===== config.mk =====
export PLATFORM = ihp-sg13g2
export DESIGN_NAME = regfile_read_port
export DESIGN_NICKNAME = d
export VERILOG_FILES = /design/src/rtl/regfile_read_port.sv
export SDC_FILE = /design/constraint.sdc
export NUM_CORES = 1
export LEC_CHECK = 0
export BUFFER_PORTS_ARGS = -buffer_cell sg13g2_buf_2
export CAP_MARGIN = 20
export CORE_AREA = 18 18 359 362
export CTS_BUF_LIST = sg13g2_buf_8
export CTS_CLUSTER_DIAMETER = 40
export CTS_CLUSTER_SIZE = 6
export DETAILED_ROUTE_END_ITERATION = 12
export DIE_AREA = 0 0 377 380
export PLACE_DENSITY = 0.55
export SYNTH_ARGS = -nofsm -noshare
export SYNTH_HDL_FRONTEND = slang
export SYNTH_SLANG_ARGS = --single-unit

===== constraint.sdc =====
create_clock -name clk -period 1.74 [get_ports clk]
set_input_delay 0.087 -clock clk [delete_from_list [all_inputs] [get_ports clk]]
set_output_delay 0.087 -clock clk [all_outputs]
set_load 0.005 [all_outputs]

===== src/rtl/regfile_read_port.sv =====
// Read-side front end for the register array. Requests are handshaked in,
// the selected register is sampled with same-cycle write forwarding, and the
// result is returned through a 2-entry response FIFO.
// Ports:
//   clk, clr                   clock, synchronous active-high reset
//   req_valid/req_ready        request handshake, req_addr selects register
//   wr_en/wr_addr/wr_data      array write happening this cycle (forwarding)
//   reg_q                      flattened array outputs, reg i at [i*WIDTH +: WIDTH]
//   resp_valid/resp_ready      response handshake
//   resp_data/resp_addr        head entry of the response FIFO
//   count                      occupied FIFO entries (0..2)
module regfile_read_port #(
    parameter int unsigned WIDTH  = 32,
    parameter int unsigned NREG   = 32,
    parameter int unsigned ADDR_W = 5,
    parameter int unsigned DEPTH  = 2
) (
    input  logic                   clk,
    input  logic                   clr,
    input  logic                   req_valid,
    output logic                   req_ready,
    input  logic [ADDR_W-1:0]      req_addr,
    input  logic                   wr_en,
    input  logic [ADDR_W-1:0]      wr_addr,
    input  logic [WIDTH-1:0]       wr_data,
    input  logic [NREG*WIDTH-1:0]  reg_q,
    output logic                   resp_valid,
    input  logic                   resp_ready,
    output logic [WIDTH-1:0]       resp_data,
    output logic [ADDR_W-1:0]      resp_addr,
    output logic [1:0]             count
);

    localparam logic [1:0] FULL = 2'(DEPTH);

    typedef struct packed {
        logic [ADDR_W-1:0] addr;
        logic [WIDTH-1:0]  data;
    } entry_t;

    entry_t            buf_q [2];
    entry_t            buf_d [2];
    logic              rd_ptr_q, rd_ptr_d;
    logic              wr_ptr_q, wr_ptr_d;
    logic [1:0]        count_q, count_d;
    logic              resp_valid_q, resp_valid_d;
    logic              req_ready_q, req_ready_d;
    logic [WIDTH-1:0]  resp_data_q, resp_data_d;
    logic [ADDR_W-1:0] resp_addr_q, resp_addr_d;

    logic              accept;
    logic              pop;
    logic [WIDTH-1:0]  sample_data;

    // Value captured on accept: zero for r0/out-of-range, else forwarded write or array
    always_comb begin
        sample_data = '0;
        if (req_addr != '0 && 32'(req_addr) < NREG) begin
            if (wr_en && wr_addr == req_addr) begin
                sample_data = wr_data;
            end else begin
                sample_data = reg_q[32'(req_addr) * WIDTH +: WIDTH];
            end
        end
    end

    // FIFO next state; head outputs and ready are precomputed so they come from flops
    always_comb begin
        buf_d        = buf_q;
        rd_ptr_d     = rd_ptr_q;
        wr_ptr_d     = wr_ptr_q;
        count_d      = count_q;
        resp_data_d  = resp_data_q;
        resp_addr_d  = resp_addr_q;

        accept = req_valid && req_ready_q;
        pop    = resp_valid_q && resp_ready;

        if (accept) begin
            buf_d[wr_ptr_q].addr = req_addr;
            buf_d[wr_ptr_q].data = sample_data;
            wr_ptr_d             = ~wr_ptr_q;
        end
        if (pop) begin
            rd_ptr_d = ~rd_ptr_q;
        end

        case ({accept, pop})
            2'b10:   count_d = count_q + 2'd1;
            2'b01:   count_d = count_q - 2'd1;
            default: count_d = count_q;
        endcase

        resp_valid_d = (count_d != 2'd0);
        req_ready_d  = (count_d < FULL);
        // Head data holds its last value once the FIFO drains
        if (count_d != 2'd0) begin
            resp_data_d = buf_d[rd_ptr_d].data;
            resp_addr_d = buf_d[rd_ptr_d].addr;
        end
    end

    // State registers
    always_ff @(posedge clk) begin
        if (clr) begin
            buf_q[0]     <= '0;
            buf_q[1]     <= '0;
            rd_ptr_q     <= 1'b0;
            wr_ptr_q     <= 1'b0;
            count_q      <= 2'd0;
            resp_valid_q <= 1'b0;
            req_ready_q  <= 1'b1;
            resp_data_q  <= '0;
            resp_addr_q  <= '0;
        end else begin
            buf_q        <= buf_d;
            rd_ptr_q     <= rd_ptr_d;
            wr_ptr_q     <= wr_ptr_d;
            count_q      <= count_d;
            resp_valid_q <= resp_valid_d;
            req_ready_q  <= req_ready_d;
            resp_data_q  <= resp_data_d;
            resp_addr_q  <= resp_addr_d;
        end
    end

    assign req_ready  = req_ready_q;
    assign resp_valid = resp_valid_q;
    assign resp_data  = resp_data_q;
    assign resp_addr  = resp_addr_q;
    assign count      = count_q;

endmodule


===== ihp-sg13g2_excerpts/config.mk =====
# Some lines of ihp-sg13g2/config.mk
# A value set with ?= is a default, which the design's own settings replace.
export DONT_USE_CELLS += \
sg13g2_lgcp_1 \
sg13g2_sighold \
sg13g2_slgcp_1 \
sg13g2_dfrbp_2
export IO_PLACER_V ?= Metal2
export IO_PLACER_H ?= Metal3
export CORE_MARGIN ?= 17.5
export PLACE_DENSITY ?= 0.65
export MIN_ROUTING_LAYER    ?= Metal2
export MAX_ROUTING_LAYER    ?= Metal5

===== ihp-sg13g2_excerpts/tech.lef =====
# Some lines of ihp-sg13g2/lef/sg13g2_tech.lef
LAYER Metal1
  TYPE ROUTING ;
  DIRECTION HORIZONTAL ;
  PITCH 0.42 ;
  WIDTH 0.16 ;
END Metal1
LAYER Metal2
  TYPE ROUTING ;
  DIRECTION VERTICAL ;
  PITCH 0.48 ;
  WIDTH 0.20 ;
END Metal2
LAYER Metal3
  TYPE ROUTING ;
  DIRECTION HORIZONTAL ;
  PITCH 0.42 ;
  WIDTH 0.20 ;
END Metal3
LAYER Metal4
  TYPE ROUTING ;
  DIRECTION VERTICAL ;
  PITCH 0.48 ;
  WIDTH 0.20 ;
END Metal4
LAYER Metal5
  TYPE ROUTING ;
  DIRECTION HORIZONTAL ;
  PITCH 0.42 ;
  WIDTH 0.20 ;
END Metal5
# Some lines of ihp-sg13g2/lef/sg13g2_stdcell.lef
SITE CoreSite
  CLASS CORE ;
  SIZE 0.48 BY 3.78 ;
END CoreSite

===== ihp-sg13g2_excerpts/setRC.tcl =====
# Some lines of ihp-sg13g2/setRC.tcl
# kohm/um and pF/um, for estimates until the routed wires are extracted.
set_layer_rc -layer Metal2 -resistance 2.53519E-03 -capacitance 1.69121E-04
set_layer_rc -layer Metal3 -resistance 1.54329E-03 -capacitance 1.82832E-04
set_layer_rc -layer Metal4 -resistance 6.31424E-04 -capacitance 1.66454E-04
set_layer_rc -layer Metal5 -resistance 6.84051E-04 -capacitance 8.57431E-05
set_wire_rc -signal -resistance 2.07259E-03 -capacitance 1.73072E-04
set_wire_rc -clock -resistance 2.48603E-03 -capacitance 1.44812E-04

===== ihp-sg13g2_excerpts/cells.lib =====
/* An excerpt, not the whole library; the values are those that the flow read. Cells: for some kinds
   of gate, the type with the most total area after synthesis. It also covers part of the worst
   setup path after layout. Some of that path's arcs have their delay table, in full. Of an arc's
   conditions, only those that set its delay on the path are kept. Other cells, attributes and
   tables are omitted. */
/* ihp-sg13g2/lib/sg13g2_stdcell_typ_1p20V_25C.lib */
library (sg13g2_stdcell_typ_1p20V_25C) {
  delay_model : table_lookup;
  capacitive_load_unit (1,pf);
  leakage_power_unit : "1pW";
  time_unit : "1ns";
  voltage_unit : "1V";
  nom_temperature : 25;
  nom_voltage : 1.2;
  operating_conditions (sg13g2_stdcell_typ_1p20V_25C) {
    process : 1;
    temperature : 25;
    voltage : 1.2;
  }
  lu_table_template (TIMING_DELAY_7x7ds1) {
    variable_1 : input_net_transition;
    variable_2 : total_output_net_capacitance;
  }
  cell (sg13g2_a21o_1) {
    area : 12.7008;
    pin (X) {
      direction : "output";
      function : "((A1*A2)+B1)";
      timing () {
        related_pin : "A2";
        timing_sense : positive_unate;
        timing_type : combinational;
        when : "!B1";
        cell_rise (TIMING_DELAY_7x7ds1) {
          index_1 ("0.0186, 0.0966, 0.174, 0.3294, 0.6408, 1.263, 2.5074");
          index_2 ("0.001, 0.0234, 0.039, 0.0648, 0.108, 0.18, 0.3");
          values ( \
            "0.0846909, 0.155278, 0.199183, 0.271057, 0.390935, 0.59023, 0.922085", \
            "0.117911, 0.188922, 0.232824, 0.304773, 0.424575, 0.62442, 0.95584", \
            "0.142171, 0.214277, 0.258252, 0.330322, 0.450171, 0.649512, 0.981379", \
            "0.17877, 0.252846, 0.296815, 0.3688, 0.488619, 0.687889, 1.01985", \
            "0.232075, 0.311295, 0.355585, 0.427341, 0.546953, 0.74658, 1.07855", \
            "0.304253, 0.394796, 0.439326, 0.510855, 0.629981, 0.829792, 1.16153", \
            "0.400099, 0.509819, 0.556676, 0.629451, 0.749362, 0.949057, 1.28164" \
          );
        }
      }
    }
    pin (A1) {
      direction : "input";
      capacitance : 0.00271758;
    }
    pin (A2) {
      direction : "input";
      capacitance : 0.00280734;
    }
    pin (B1) {
      direction : "input";
      capacitance : 0.00263163;
    }
  }
  cell (sg13g2_a22oi_1) {
    area : 10.8486;
    cell_leakage_power : 138.865;
    pin (Y) {
      direction : "output";
      function : "!((A1*A2)+(B1*B2))";
    }
    pin (A1) {
      direction : "input";
      capacitance : 0.00310361;
    }
    pin (A2) {
      direction : "input";
      capacitance : 0.00309569;
    }
    pin (B1) {
      direction : "input";
      capacitance : 0.00303787;
    }
    pin (B2) {
      direction : "input";
      capacitance : 0.00301539;
    }
  }
  cell (sg13g2_buf_8) {
    area : 23.5872;
    cell_leakage_power : 692.69;
    pin (X) {
      direction : "output";
      function : "A";
      timing () {
        related_pin : "A";
        timing_sense : positive_unate;
        timing_type : combinational;
        cell_rise (TIMING_DELAY_7x7ds1) {
          index_1 ("0.0186, 0.0966, 0.174, 0.3294, 0.6408, 1.263, 2.5074");
          index_2 ("0.001, 0.1872, 0.312, 0.5184, 0.864, 1.44, 2.4");
          values ( \
            "0.0558704, 0.128711, 0.172578, 0.244419, 0.365035, 0.565099, 0.898737", \
            "0.0936785, 0.167695, 0.211413, 0.283443, 0.403843, 0.604508, 0.938082", \
            "0.118276, 0.194256, 0.23788, 0.309986, 0.430223, 0.630608, 0.964049", \
            "0.153844, 0.234287, 0.277558, 0.348997, 0.468887, 0.668695, 1.00243", \
            "0.202884, 0.292883, 0.335451, 0.406911, 0.526009, 0.725633, 1.05896", \
            "0.269509, 0.377137, 0.419155, 0.489546, 0.608051, 0.806617, 1.13888", \
            "0.359444, 0.487487, 0.536873, 0.606497, 0.725066, 0.923544, 1.25452" \
          );
        }
      }
    }
    pin (A) {
      direction : "input";
      capacitance : 0.00856578;
    }
  }
  cell (sg13g2_dfrbpq_1) {
    area : 48.9888;
    cell_leakage_power : 510.516;
    pin (Q) {
      direction : "output";
      function : "IQ";
    }
    pin (CLK) {
      direction : "input";
      capacitance : 0.00276968;
    }
    pin (D) {
      direction : "input";
      capacitance : 0.00141962;
    }
    pin (RESET_B) {
      direction : "input";
      capacitance : 0.00508666;
    }
    ff (IQ,IQN) {
      clear : "RESET_B'";
      clocked_on : "CLK";
      next_state : "D";
    }
  }
  cell (sg13g2_mux4_1) {
    area : 38.1024;
    cell_leakage_power : 464.975;
    pin (X) {
      direction : "output";
      function : "(A0*(!S0*!S1))+(A1*(S0*!S1))+(A2*(!S0*S1))+(A3*(S0*S1))";
    }
    pin (A0) {
      direction : "input";
      capacitance : 0.0027824;
    }
    pin (A1) {
      direction : "input";
      capacitance : 0.00275974;
    }
    pin (A2) {
      direction : "input";
      capacitance : 0.00278105;
    }
    pin (A3) {
      direction : "input";
      capacitance : 0.00284281;
    }
    pin (S0) {
      direction : "input";
      capacitance : 0.00824878;
    }
    pin (S1) {
      direction : "input";
      capacitance : 0.00501805;
    }
  }
  cell (sg13g2_nand2_1) {
    area : 7.2576;
    cell_leakage_power : 81.2456;
    pin (Y) {
      direction : "output";
      function : "!(A*B)";
    }
    pin (A) {
      direction : "input";
      capacitance : 0.00288593;
    }
    pin (B) {
      direction : "input";
      capacitance : 0.00297812;
    }
  }
}

# [Use of the excerpt's cells after synthesis]
[synth_cells_by_type] cell="mux4_1" n=190 total_area_um2=7239.5
[synth_cells_by_type] cell="dfrbpq_1" n=117 total_area_um2=5731.7
[synth_cells_by_type] cell="nand2_1" n=150 total_area_um2=1088.6
[synth_cells_by_type] cell="a22oi_1" n=98 total_area_um2=1063.2
[synth_cells_by_type] cell="a21o_1" n=83 total_area_um2=1054.2
[synth_cells_by_type] cell="buf_8" n=42 total_area_um2=990.7
[synth_cells_by_type] cell="other types (29)" n=754 total_area_um2=8941.4
[synth_cells_by_type] cell="all cells" n=1434 total_area_um2=26109.1

# [Slew, load and delay along the final worst setup path]
# With extracted wires. A load is pins plus wire; the timer also models wire resistance, so a delay can differ from the table's value at that load.
[layout_path_start] path_type="input port to flip-flop" input_arrival_ns=0.0870
[layout_arcs] cell="buf_2" pins="A -> X" edges="rise -> rise" input_wire_delay_ns=0.0002 input_transition_ns=0.0003 output_load_pF=0.0890 arc_delay_ns=0.1728
[layout_arcs] cell="buf_4" pins="A -> X" edges="rise -> rise" input_wire_delay_ns=0.0070 input_transition_ns=0.1875 output_load_pF=0.0601 arc_delay_ns=0.1955
[layout_arcs] cell="and2_1" pins="A -> X" edges="rise -> rise" input_wire_delay_ns=0.0004 input_transition_ns=0.0788 output_load_pF=0.0172 arc_delay_ns=0.1414
[layout_arcs] cell="buf_8" pins="A -> X" edges="rise -> rise" input_wire_delay_ns=0.0004 input_transition_ns=0.0810 output_load_pF=0.0681 arc_delay_ns=0.1107
[layout_arcs] cell="buf_1" pins="A -> X" edges="rise -> rise" input_wire_delay_ns=0.0048 input_transition_ns=0.0484 output_load_pF=0.0313 arc_delay_ns=0.1501
[layout_arcs] cell="a22oi_1" pins="A1 -> Y" edges="rise -> fall" input_wire_delay_ns=0.0003 input_transition_ns=0.1331 output_load_pF=0.0174 arc_delay_ns=0.1687
[layout_arcs] cell="a221oi_1" pins="B2 -> Y" edges="fall -> rise" input_wire_delay_ns=0.0004 input_transition_ns=0.1349 output_load_pF=0.0234 arc_delay_ns=0.3504
[layout_arcs] cell="buf_4" pins="A -> X" edges="rise -> rise" input_wire_delay_ns=0.0007 input_transition_ns=0.3462 output_load_pF=0.0161 arc_delay_ns=0.2033
[layout_arcs] cell="a21o_1" pins="A2 -> X" edges="rise -> rise" input_wire_delay_ns=0.0003 input_transition_ns=0.0476 output_load_pF=0.0069 arc_delay_ns=0.1158
[layout_arcs] cell="buf_1" pins="A -> X" edges="rise -> rise" input_wire_delay_ns=0.0001 input_transition_ns=0.0458 output_load_pF=0.0031 arc_delay_ns=0.0674
[layout_arcs] cell="and2_1" pins="B -> X" edges="rise -> rise" input_wire_delay_ns=0.0000 input_transition_ns=0.0236 output_load_pF=0.0020 arc_delay_ns=0.0760
[layout_capture] arrival_ns=1.8535 t_required_ns=1.9335 slack_ns=0.0800

==> metrics.txt <==
result of the run=finished with violations; violations in the final reports=fanout limit; area of the die=143300 um^2; endpoint kind of the worst setup timing path=flip-flop; total routed wirelength=152.0 mm; total power per unit cell area=306.5 nW/um^2; most common library cell in the layout ignoring fill and taps=sg13g2_buf_2; worst-path fanout max=7; Synth Warn #=1; top area cells in the synthesized netlist=sg13g2_mux4_1 28%, sg13g2_dfrbpq_1 22%, sg13g2_mux2_1 9.9%; sequential share of power=0.361; Final Max Slew Viols=0; number of failing hold endpoints at the final stage=0; number of buffers added on ports=1111; pin count of the biggest net entering global routing=17; Critical Path RT=1.93 ns; Max-cap violations=0; global-route wire length before repair=196.3 mm; number of nets in the layout=3984; number of max-fanout violations in the final report=1; number of vias per cell=6.371; largest clock skew in the final design=0.008096 ns; number of tap instances=0; Worst slew margin=0.8575; source of the worst hold timing path=wr_data[31]; initial standard-cell utilization of the core=0.2255; Placement Rows=90; switching power summed over all nets=3.468 mW; average wire per cell in the routed design=51.93 um; Worst setup SP type=primary input; summed negative setup slack over all endpoints=0 ns; Iteration-0 DRC Markers=1284; Synth top area share=0.2773; DR vias=18.65k; leak pwr=4962 nW; root buffer selected by CTS=sg13g2_buf_8; Fillers=7740; worst setup path start=req_addr[2]; synthesized flop and latch total=117; Clock Path Buffers=3; average footprint of a synthesized cell=18.21 um^2; CTS tree=done; Arr. time, crit path=1.85 ns; first drt pass iteration count=5; Cells after Synth=1434; power consumption=12.40 mW; Final setup viols=0; worst-margin pin slew=0.3574 ns; H-tree level count=5; startpoint-to-endpoint class of the critical path=in -> reg; Placer Congestion=0.7728; clock-pin transition on the worst setup and hold timing paths=0.02 ns; Remaining DRCs=0; Die Span X=377 um; placeable core area=115800 um^2; Seq/Total Area, Yosys=0.2195; clock network latency to the later pin of the worst-skew pair=0.31 ns; RSZ-0062 raised after global routing=false; fin crit share=0.9540; commonest cells after routing, fill and taps aside=1175 x sg13g2_buf_2, 190 x sg13g2_mux4_1, 185 x sg13g2_buf_1, 150 x sg13g2_nand2_1, 142 x sg13g2_mux2_1; net switching share of the total power=0.2796; Layout area overhead=54.99%; shortest period the worst path allows=1.660 ns; Unique masters post-synth=35; number of clock sinks=117; remaining global-route overflow=0; area leader, netlist=sg13g2_mux4_1; hold crit path type=in -> reg; antenna violations before repair=15; die height=380 um; Internal Pwr Total=8.931 mW; vias in the first global route=19.76k; number of setup buffers added after CTS=0; clock buffer count from CTS=49; I/O pin cnt=1112; GR Util All Layers=0.1317; cell area after technology mapping=26110 um^2; detailed placer's ending HPWL=136.9 mm; proportion of layout cells with a drive suffix above 1=0.4654; largest voltage drop on the vdd net=0.007538 V; final antenna-violating net count=0; proportion of power drawn by the clock network=0.247; highest attainable clock frequency=0.6024 GHz; combinational fraction of design power=0.392; worst hold slack across all endpoints=0.03987 ns; reg2reg start=req_ready
final cells by class:
| cell class | count | area [um^2] | area share |
|---|---|---|---|
| multi-input combinational | 1128 | 17790 | 0.4397 |
| timing repair buffer | 1487 | 14780 | 0.3652 |
| sequential | 117 | 5732 | 0.1416 |
| clock buffer | 49 | 1156 | 0.02856 |
| tie | 117 | 849.1 | 0.02098 |
| inverter | 13 | 72.58 | 0.001793 |
| clock inverter | 11 | 59.88 | 0.001479 |
| antenna | 5 | 27.22 | 0.0006725 |
routing by layer:
layer,global-route usage,routed length (um),vias to the layer above
Metal1,-,-,8752
Metal5,0.002743,1177,-
Metal3,0.2397,76330,816
Metal2,0.2796,66470,9025
Metal4,0.008396,8014,54
cell usage after synthesis (all sizes together):
cell / instances
a21o: 84
a21oi: 41
a221oi: 57
a22oi: 98
and2: 93
and3: 3
and4: 30
buf: 175
dfrbpq: 117
inv: 13
mux2: 142
mux4: 190
nand2: 152
nand2b: 20
nand3: 68
nand3b: 2
nand4: 19
nor2: 53
nor2b: 4
nor3: 5
nor4: 1
o21ai: 53
or3: 3
tiehi: 1
xnor2: 5
xor2: 5
through the flow:
stage	worst slack [ns]	util	cell area, um^2	std cells
detailed placement	-0.2630	0.3386	39200	2860
finish	0.08000	0.3496	40470	2927
CTS	0.06051	0.3492	40430	2921
global route	0.0002842	0.3496	40470	2927
global placement	-0.2455	0.3386	39200	2860
floorplan	0.4062	-	26950	1550
worst paths after layout:
path / endpoint / slack [ns] / cells past startpoint
min: buf_q[31] / 0.04 / 3
max: buf_q[51] / 0.08 / 11
max reg2reg: buf_q[8] / 0.10 / 10
min reg2reg: resp_data[12] / 0.29 / 2
worst max-delay path, cell delays in order:
cell,delay (ns)
sg13g2_buf_2,0.17
sg13g2_buf_4,0.20
sg13g2_and2_1,0.14
sg13g2_buf_8,0.11
sg13g2_buf_1,0.15
sg13g2_a22oi_1,0.17
sg13g2_a221oi_1,0.35
sg13g2_buf_4,0.20
sg13g2_a21o_1,0.12
sg13g2_buf_1,0.07
sg13g2_and2_1,0.08
power by group through the flow:
stage               Sequential [mW]  Combinational (mW)  Clock [mW]
floorplan                      4.45                2.49           0
global placement               4.50                4.83           0
detailed placement             4.51                4.84           0
CTS                            4.48                4.86        3.09
global route                   4.51                5.25        3.25
finish                         4.47                4.87        3.07
cells by family after synthesis:
kind of cell,after synthesis,share of synthesized area
buffers and inverters,188,0.09882
XOR/XNOR,10,0.005559
multiplexers,332,0.3760
flip-flops,117,0.2195
other,1,0.0002780
AO/OA/AOI/OAI,333,0.1460
AND/OR/NAND/NOR,453,0.1539
sequential cells by signal, summed over array words and instances, names as in the netlist:
| signal | cells |
|---|---|
| resp_valid | 1 |
| resp_addr | 5 |
| rd_ptr_q | 1 |
| buf_q | 74 |
| count | 2 |
| resp_data | 32 |
| wr_ptr_q | 1 |
| req_ready | 1 |
timing repair:
| item | CTS | global route |
|---|---|---|
| hold buffers | 1 | 1 |
| endpoints found under the hold margin | 1 | 1 |
| gates resized for setup | 0 | 0 |
| endpoints found under the setup margin | 0 | 1 |
No activity file was read; power rests on OpenSTA's default activity.
